<file path="src/rtl/ifu_pkg.sv">
// Shared types and constants for the instruction fetch unit.
package ifu_pkg;

    localparam int XLEN        = 32;
    localparam int INSTR_BYTES = 4;
    localparam logic [31:0] NOP_INSTR = 32'h0000_0013;

    typedef struct packed {
        logic [31:0]     instr;
        logic [XLEN-1:0] curr_pc;
        logic [XLEN-1:0] next_pc;
    } decode_signals;

    typedef enum logic [1:0] {
        REQ   = 2'd0,
        STALL = 2'd1,
        DROP  = 2'd2
    } ifu_state_e;

endpackage

</file>
<file path="src/rtl/ifu_skid_buf.sv">
// One-entry skid buffer holding a fetched word and its PC while the decoder stalls.
import ifu_pkg::*;

module ifu_skid_buf #(
    parameter int XLEN = 32
) (
    input  logic            clk,
    input  logic            rst,
    input  logic            push,
    input  logic            pop,
    input  logic            flush,
    input  logic [31:0]     push_instr,
    input  logic [XLEN-1:0] push_pc,
    output logic            full,
    output logic [31:0]     head_instr,
    output logic [XLEN-1:0] head_pc
);

    logic            full_r;
    logic [31:0]     instr_r;
    logic [XLEN-1:0] pc_r;

    // occupancy flag; flush wins over a same-cycle push
    always_ff @(posedge clk) begin
        if (rst || flush) begin
            full_r <= 1'b0;
        end else if (push) begin
            full_r <= 1'b1;
        end else if (pop) begin
            full_r <= 1'b0;
        end else begin
            full_r <= full_r;
        end
    end

    // payload storage, only written on push
    always_ff @(posedge clk) begin
        if (rst) begin
            instr_r <= NOP_INSTR;
            pc_r    <= {XLEN{1'b0}};
        end else if (push) begin
            instr_r <= push_instr;
            pc_r    <= push_pc;
        end else begin
            instr_r <= instr_r;
            pc_r    <= pc_r;
        end
    end

    assign full       = full_r;
    assign head_instr = instr_r;
    assign head_pc    = pc_r;

endmodule

</file>
<file path="src/rtl/ifu.sv">
// Instruction fetch unit: PC, single-outstanding fetch FSM, OUT slot plus skid buffer.
// Optional IFU_PERF_CNT_EN adds delivered-instruction and decoder-stall counters.
import ifu_pkg::*;

module ifu #(
    parameter int              XLEN     = ifu_pkg::XLEN,
    parameter logic [XLEN-1:0] RESET_PC = {XLEN{1'b0}}
) (
    input  logic            clk,
    input  logic            rst,
    input  logic            redirect_valid,
    input  logic [XLEN-1:0] redirect_pc,
    output logic            imem_req,
    output logic [XLEN-1:0] imem_addr,
    input  logic            imem_ack,
    input  logic [31:0]     imem_rdata,
    output logic            id_valid,
    input  logic            id_ready,
`ifdef IFU_PERF_CNT_EN
    output logic [XLEN-1:0] perf_fetch_cnt,
    output logic [XLEN-1:0] perf_stall_cnt,
`endif
    output decode_signals   signals_out
);

    localparam logic [XLEN-1:0] PC_INC   = XLEN'(INSTR_BYTES);
    localparam logic [XLEN-1:0] PC_ALIGN = {{(XLEN-2){1'b1}}, 2'b00};

    ifu_state_e      state_r, state_nxt_s;
    logic [XLEN-1:0] pc_r, pc_nxt_s;
    logic [XLEN-1:0] drop_addr_r, drop_addr_nxt_s;
    logic            out_valid_r, out_valid_nxt_s;
    decode_signals   out_r, out_nxt_s;
    logic            req_block_r;
    logic            imem_req_s, ack_s, consume_s;
    logic            skid_push_s, skid_pop_s, skid_flush_s, skid_full_s;
    logic [31:0]     skid_instr_s;
    logic [XLEN-1:0] skid_pc_s;

    ifu_skid_buf #(.XLEN(XLEN)) u_skid (
        .clk        (clk),
        .rst        (rst),
        .push       (skid_push_s),
        .pop        (skid_pop_s),
        .flush      (skid_flush_s),
        .push_instr (imem_rdata),
        .push_pc    (pc_r),
        .full       (skid_full_s),
        .head_instr (skid_instr_s),
        .head_pc    (skid_pc_s)
    );

    // req_block_r keeps the bus quiet for the first cycle after reset
    assign imem_req_s = (state_r != STALL) && !req_block_r;
    assign ack_s      = imem_ack && imem_req_s;
    assign consume_s  = out_valid_r && id_ready;

    // next-state, PC and OUT/SKID steering
    always_comb begin
        state_nxt_s     = state_r;
        pc_nxt_s        = pc_r;
        drop_addr_nxt_s = drop_addr_r;
        out_valid_nxt_s = out_valid_r;
        out_nxt_s       = out_r;
        skid_push_s     = 1'b0;
        skid_pop_s      = 1'b0;
        skid_flush_s    = 1'b0;
        if (redirect_valid) begin
            out_valid_nxt_s = 1'b0;
            skid_flush_s    = 1'b1;
            pc_nxt_s        = redirect_pc & PC_ALIGN;
            case (state_r)
                REQ: begin
                    if (ack_s) begin
                        state_nxt_s = REQ;
                    end else begin
                        state_nxt_s     = DROP;
                        drop_addr_nxt_s = pc_r;
                    end
                end
                STALL: state_nxt_s = REQ;
                // a stale request that completes this cycle needs no further drop
                DROP: begin
                    if (ack_s) begin
                        state_nxt_s = REQ;
                    end else begin
                        state_nxt_s = DROP;
                    end
                end
                default: state_nxt_s = REQ;
            endcase
        end else begin
            if (consume_s) begin
                out_valid_nxt_s = 1'b0;
            end else begin
                out_valid_nxt_s = out_valid_r;
            end
            case (state_r)
                REQ: begin
                    if (ack_s) begin
                        pc_nxt_s = pc_r + PC_INC;
                        if (!out_valid_r || consume_s) begin
                            out_valid_nxt_s = 1'b1;
                            out_nxt_s = '{instr: imem_rdata, curr_pc: pc_r,
                                          next_pc: pc_r + PC_INC};
                        end else begin
                            skid_push_s = 1'b1;
                            state_nxt_s = STALL;
                        end
                    end else begin
                        state_nxt_s = REQ;
                    end
                end
                STALL: begin
                    if (consume_s && skid_full_s) begin
                        skid_pop_s      = 1'b1;
                        out_valid_nxt_s = 1'b1;
                        out_nxt_s = '{instr: skid_instr_s, curr_pc: skid_pc_s,
                                      next_pc: skid_pc_s + PC_INC};
                        state_nxt_s = REQ;
                    end else if (!skid_full_s) begin
                        state_nxt_s = REQ;
                    end else begin
                        state_nxt_s = STALL;
                    end
                end
                DROP: begin
                    if (ack_s) begin
                        state_nxt_s = REQ;
                    end else begin
                        state_nxt_s = DROP;
                    end
                end
                default: state_nxt_s = REQ;
            endcase
        end
    end

    // state, PC and OUT registers
    always_ff @(posedge clk) begin
        if (rst) begin
            state_r     <= REQ;
            pc_r        <= RESET_PC;
            drop_addr_r <= RESET_PC;
            out_valid_r <= 1'b0;
            out_r       <= '{instr: NOP_INSTR, curr_pc: RESET_PC,
                             next_pc: RESET_PC + PC_INC};
            req_block_r <= 1'b1;
        end else begin
            state_r     <= state_nxt_s;
            pc_r        <= pc_nxt_s;
            drop_addr_r <= drop_addr_nxt_s;
            out_valid_r <= out_valid_nxt_s;
            out_r       <= out_nxt_s;
            req_block_r <= 1'b0;
        end
    end

    assign imem_req    = imem_req_s;
    assign imem_addr   = (state_r == DROP) ? drop_addr_r : pc_r;
    assign id_valid    = out_valid_r;
    assign signals_out = out_r;

`ifdef IFU_PERF_CNT_EN
    logic [XLEN-1:0] fetch_cnt_r, stall_cnt_r;

    // delivery and decoder-stall counters, wrap naturally
    always_ff @(posedge clk) begin
        if (rst) begin
            fetch_cnt_r <= {XLEN{1'b0}};
            stall_cnt_r <= {XLEN{1'b0}};
        end else begin
            fetch_cnt_r <= fetch_cnt_r + XLEN'(out_valid_r && id_ready);
            stall_cnt_r <= stall_cnt_r + XLEN'(out_valid_r && !id_ready);
        end
    end

    assign perf_fetch_cnt = fetch_cnt_r;
    assign perf_stall_cnt = stall_cnt_r;
`endif

endmodule

</file>
<file path="config.mk">
export PLATFORM = asap7
export DESIGN_NAME = ifu
export DESIGN_NICKNAME = d
export VERILOG_FILES = /design/src/rtl/ifu_pkg.sv /design/src/rtl/ifu_skid_buf.sv /design/src/rtl/ifu.sv
export SDC_FILE = /design/constraint.sdc
export NUM_CORES = 1
export LEC_CHECK = 0
export BUFFER_PORTS_ARGS = -buffer_cell BUFx2_ASAP7_75t_R
export CORE_ASPECT_RATIO = 0.8
export CORE_MARGIN = 2.5
export CORE_UTILIZATION = 51
export CORNER = TC
export CTS_CLUSTER_DIAMETER = 25
export DETAILED_ROUTE_END_ITERATION = 12
export GPL_TIMING_DRIVEN = 0
export PLACE_DENSITY = 0.83
export SYNTH_ARGS = -nofsm -noshare
export SYNTH_HDL_FRONTEND = slang
export SYNTH_SLANG_ARGS = --single-unit
</file>
<file path="constraint.sdc">
# times in ps, capacitances in fF
create_clock -name clk -period 560 [get_ports clk]
set_clock_uncertainty 10 [all_clocks]
set_input_delay 56 -clock clk [delete_from_list [all_inputs] [get_ports clk]]
set_output_delay 56 -clock clk [all_outputs]
set_load 2 [all_outputs]
</file>
==> results of run 1 <==
metrics by stage:
step	area, sq um	power (uW)	cells	utilization
3_5_place_dp	192.5	734.0	1690	0.5761
4_1_cts	207.7	1125	1852	0.6216
6_report	208.2	1127	1858	0.6229
5_1_grt	208.2	1152	1858	0.6229
3_3_place_gp	192.5	732.1	1690	0.5761
2_1_floorplan	175.2	672.8	1380	-
per-layer routing:
metal  track usage  wire length [microns]
M2          0.2413                   1789
M3          0.2101                   2350
M4         0.03944                    758
M5         0.02919                    268
M6               0                      2
M7               0                      0
worst register-to-register path, stage by stage (launching register included):
cell,delay [ps]
DFFHQNx1,55
BUFx2,41
INVx1,33
AOI22x1,39
NAND2x1,62
BUFx2,56
BUFx2,55
OA31x2,45
final cells by class:
cell class	count	area, sq um	area share
Timing Repair Buffer	311	22.67	0.1089
Tie cell	6	0.2624	0.001261
Tap cell	120	3.499	0.01681
Inverter	161	7.042	0.03383
Multi-Input combinational cell	844	92.83	0.4459
Sequential cell	219	63.86	0.3068
Buffer	150	11.18	0.05372
Clock inverter	4	0.3208	0.001541
Clock buffer	43	6.503	0.03124
state kept, by name, indices dropped and copies added (netlist names):
name / flops
signals_out: 92
u_skid.full: 1
drop_addr_r: 30
u_skid.head_instr: 32
id_valid: 1
state_r: 2
pc_r: 30
u_skid.head_pc: 30
req_block_r: 1
logic make-up (layout without fill, tap and decap cells):
| kind of cell | Yosys count | after routing | share of synthesized area |
|---|---|---|---|
| AOI/OAI and AO/OA | 458 | 458 | 0.3200 |
| xor gates and xnor gates | 25 | 25 | 0.02292 |
| buffers and inverters | 311 | 669 | 0.1042 |
| DFF | 219 | 219 | 0.3650 |
| other | 1 | 6 | 0.0002500 |
| and+or+nand+nor | 361 | 361 | 0.1877 |
how the worst min path moves through the flow:
| stage | slack (ps) | cells after the start | to | from |
|---|---|---|---|---|
| 3_3_place_gp | 48 | 1 | signals_out[83] | signals_out[83] |
| 6_report | 4 | 4 | pc_r[9] | redirect_pc[9] |
| 4_1_cts | 1 | 5 | pc_r[12] | redirect_pc[12] |
| 3_5_place_dp | 48 | 1 | signals_out[80] | signals_out[80] |
| 5_1_grt | 0.5 | 4 | pc_r[9] | redirect_pc[9] |
| 2_1_floorplan | 35 | 0 | req_block_r | rst |
cell usage in the layout, fill, tap and decap left out, types with 22 or more instances in the layout:
cell	synthesis	layout
BUFx2	143	459
OR3x1	52	52
AND3x1	30	30
OA21x2	74	74
BUFx8	0	24
OR2x2	22	22
AO21x1	64	64
OA211x2	180	180
AOI211x1	62	62
NAND2x1	168	168
DFFHQNx1	219	219
OR4x1	36	36
OAI21x1	43	43
INVx1	161	161
where the power goes:
part,internal (uW),switching (uW),total [uW],leakage (uW)
registers,498,11.9,509,0.0487
clock network,218,175,393,0.00897
logic,105,119,224,0.130
total,821,306,1130,0.187
==> impl_metrics.ini, run 1 <==
[run_status]
status = finished clean

[critical_path]
cpMostUsedCell = BUFx2
cp-end-kind = primary output
critPathArrivalTime_ps = 411
criticalPathCategory = reg -> out
cp_slowest_cell = DFFHQNx1
r2r_start = state_r[0]
cp_num_cells = 7
crit_path_end = imem_addr[4]
cp_cell_sequence = BUFx2, INVx1, NAND2x1, BUFx2, BUFx2, OA21x2, BUFx2
worst_setup_path_start_kind = flop
worst-r2r-setup-slack_ps = 148
worstPathRequired_ps = 494
crit_path_max_fanout = 10
slowest_delay_ps = 50
path_delay_family = buffers and inverters
r2r-end = signals_out[23]
reg2regPathDepth = 7
crit_buf_inv = 5
startpoint = state_r[1]

[timing]
rsz0062_at_grt = no
period_needed_ps = 477.3
final_max_slew_viol_count = 0
tightest_slew_ps = 99.79
clock.fmax_mhz = 2095
min_period_over_period = 0.8523
setup_ws_ps = 82.69
hold_viol_final = 0
tns_ps = 0
whs_ps = 3.928
max_slew_margin = 0.6881
setup_viol = 0

[layout]
diodes = 0
nNetsFinal = 1789
syn2layout_area_growth_pct = 18.98
fillers = 1743
drive_above_1_share = 0.4810

[placement]
gp_congestion = 0.6204
post-place-ws_ps = 139.1
io_buffers = 190
hpwlAfterDp_microns = 3914

[drt]
dr_total_vias = 14824
ant_nets = 0
drt-initial-drc-count = 383
totalWireLength_microns = 5169
viasPerCell = 7.978
drc = 0
wl_per_cell_microns = 2.782
drt_pre_antenna_iters = 4

[floorplan]
fp-row-count = 60
initial_utilization = 0.5236
die_height_microns = 21.57
die_area_sq_um = 554.4
io_pins = 199
fp.dieW_microns = 25.71
core_area_sq_um = 334.2

[clocking]
clock-root-buffer = BUFx4
clk_pin_slew_ps = 17
htreeDepth = 1
cts_tree = done
clock_path_buffers = 3
clk_latency_ps = 101
cts_hold_buffers = 115
cts_setup_buffers = 0
clkSinkCount = 219
cts_made_buffers = 27
cts-resized-gates = 0

[yosys]
synthArstFlopShare = 0
netlist.area_leader.share = 0.3650
avgSynthCellArea_sq_um = 0.1272
ys_seq_area_frac = 0.3650
synthTopCellsByCount = DFFHQNx1 (219), OA211x2 (180), NAND2x1 (168)
synth.distinct_cells = 36
ys_seq_elements = 219
synth-main-ff-cell = DFFHQNx1
ys_warn_count = 1
yosys.area.top_type = DFFHQNx1
synthTopCellsByArea = DFFHQNx1 (37%), OA211x2 (12%), NAND2x1 (8.4%), AOI211x1 (6.2%), BUFx2 (6.0%)
synth_area_sq_um = 175.0
syn-instance-count = 1375
yosysMostFrequentCell = DFFHQNx1

[hold_path]
hold_path.class = in -> reg

[grt]
grt_pass1_vias = 13118
gr-usage-all-layers = 0.1068
grt-ovfl-total = 0
grt_max_degree = 14
grt_first_pass_wirelength_microns = 7554

[job]
cap_viol_max_count = 0

[power_and_ir_drop]
ir_drop_uv = 2734
power.density_nw_per_um2 = 5414
leakage_uw = 0.1874
(Power assumes the default switching activity.)
==> inputs of run 2 (changes only) <==
--- a/config.mk
+++ b/config.mk
@@ -6,7 +6,7 @@
 export NUM_CORES = 1
 export LEC_CHECK = 0
 export BUFFER_PORTS_ARGS = -buffer_cell BUFx2_ASAP7_75t_R
-export CORE_ASPECT_RATIO = 0.8
+export CORE_ASPECT_RATIO = 2
 export CORE_MARGIN = 2.5
 export CORE_UTILIZATION = 51
 export CORNER = TC
==> run 2 against run 1 <==
Against the previous run:
- sequential share of layout area rose by 0.74 points
- clock power fell by 15%
- clock-buffer cell count fell by 25
- critical path depth did not move
- sequential cell count did not move
- register-to-register slack improved by 9.8 ps
- non-clock buffer count fell by 71
- global-route usage fell by 0.17 points
- hold slack got worse by 0.62 ps
- wire length fell by 0.89%
- core utilization fell by 2.0 points
- critical path type unchanged
- largest power group unchanged
==> impl_metrics.ini, run 2 (same netlist as run 1, synthesis figures left out) <==
[critical_path]
crit_buf_inv = 5
cp_slowest_cell = DFFHQNx1
critPathArrivalTime_ps = 386
r2r-end = signals_out[16]
cp-end-kind = primary output
reg2regPathDepth = 7
cpMostUsedCell = BUFx2
cp_cell_sequence = BUFx2, INVx1, NAND2x1, BUFx2, BUFx2, OA21x2, BUFx2
r2r_start = state_r[0]
crit_path_max_fanout = 10
path_delay_family = buffers and inverters
criticalPathCategory = reg -> out
worst-r2r-setup-slack_ps = 158
worst_setup_path_start_kind = flop
worstPathRequired_ps = 494
slowest_delay_ps = 50

[timing]
setup_viol = 0
min_period_over_period = 0.8072
hold_viol_final = 0
tightest_slew_ps = 96.57
tns_ps = 0
max_slew_margin = 0.6982
whs_ps = 3.305
rsz0062_at_grt = no
final_max_slew_viol_count = 0
period_needed_ps = 452.0
clock.fmax_mhz = 2212

[layout]
regArea_sq_um = 63.86
nNetsFinal = 1703
final_cell_area_sq_um = 203.3
multi_input_area_sq_um = 92.83
final_common_cell = BUFx2
largest_reg_flops = 92
fillers = 1793
syn2layout_area_growth_pct = 16.18
drive_above_1_share = 0.4500
finish.utilization = 0.6026
diodes = 0
final_cell_mix = BUFx2 (384), DFFHQNx1 (219), OA211x2 (180), NAND2x1 (168), INVx1 (161)

[power_and_ir_drop]
switchingPower_uw = 291.6
p_total_uw = 1059
combPwrFrac = 0.204
power_frac_seq = 0.479
clock_power_share = 0.318
power.density_nw_per_um2 = 5210
leakage_uw = 0.1808
power.switching_fraction = 0.2753
p_int_uw = 767.2
ir_drop_uv = 2647

[clocking]
cts_hold_buffers = 44
clock-root-buffer = BUFx8
cts_setup_buffers = 0
clkSinkCount = 219
htreeDepth = 1
cts-resized-gates = 0
clock_path_buffers = 3
cts_tree = done
clk_latency_ps = 84
cts_made_buffers = 12
clk_pin_slew_ps = 19

[placement]
gp_congestion = 0.6110
hpwlAfterDp_microns = 4075
placed_area_sq_um = 194.6
io_buffers = 190

[drt]
ant_nets = 0
m3_length_microns = 2665
drt-initial-drc-count = 357
dr_total_vias = 14122
wl_m2_microns = 1547
drt_pre_antenna_iters = 4
wl_per_cell_microns = 2.796
viasPerCell = 7.709
totalWireLength_microns = 5123
wl_m4_microns = 659
drc = 0

[hold_path]
min_from = redirect_pc[18]
hold_depth = 3
holdPathEnd = pc_r[18]
hold_path.class = in -> reg

[floorplan]
die_area_sq_um = 564.5
core_area_sq_um = 337.3
die_height_microns = 31.19
fp-row-count = 96
initial_utilization = 0.5187
io_pins = 199
fp.dieW_microns = 18.10

[grt]
grt-ovfl-total = 0
grt_first_pass_wirelength_microns = 7473
grt_max_degree = 28
grt_pass1_vias = 12862
gr-usage-all-layers = 0.1051

[run_status]
status = finished clean

[job]
cap_viol_max_count = 0
## run 2: cell types whose count changed in the layout (fill, tap and decap cells not counted), sizes merged
cell     before  now
INV         165  162
BUF         504  408
CKINVDC       0    1
## run 2: metal layers
layer	track usage	vias to the layer above	part of all wire
M2	0.1979	7626	0.30
M7	0	-	0
M3	0.2379	1076	0.52
M5	0.03388	2	0.048
M6	0	0	0.00059
M1	-	5261	-
M4	0.03647	157	0.13
## run 2: how the worst max path moves through the flow
stage                         from               to  cells past startpoint
floorplan                  pc_r[5]         pc_r[20]                      8
global placement    redirect_valid  signals_out[16]                      8
detailed placement  redirect_valid  signals_out[16]                      8
CTS                     state_r[1]    imem_addr[31]                      7
global route            state_r[1]    imem_addr[31]                      7
finish                  state_r[1]     imem_addr[6]                      7
## run 2: area by class of cell
cell class                 count  area share
clock inverter                 2    0.001937
clock buffer                  18     0.02260
inverter                     161     0.03465
buffer                       150     0.05502
timing repair buffer         240     0.08608
tie                            6    0.001291
tap                          192     0.02754
multi-input combinational    844      0.4567
sequential                   219      0.3142
## run 2: power by group through the flow
stage | Clock (uW) | Sequential [uW] | Combinational [uW]
floorplan | 0 | 523 | 150
global placement | 0 | 524 | 208
detailed placement | 0 | 525 | 209
CTS | 336 | 508 | 216
global route | 348 | 507 | 226
finish | 336 | 507 | 216
## run 2: worst register-to-register path, stage delays in order (launching register included)
cell and delay, ps:
DFFHQNx1 54, BUFx2 41, INVx1 32, AOI22x1 38, NAND2x1 64, BUFx2 52
BUFx2 54, OA31x2 44
## run 2: metrics by stage
step | std cells | setup slack (ps)
finish | 1832 | 108.0
global route | 1832 | 93.77
CTS | 1826 | 111.3
detailed placement | 1762 | 137.1
global placement | 1762 | 140.1
floorplan | 1380 | 214.6
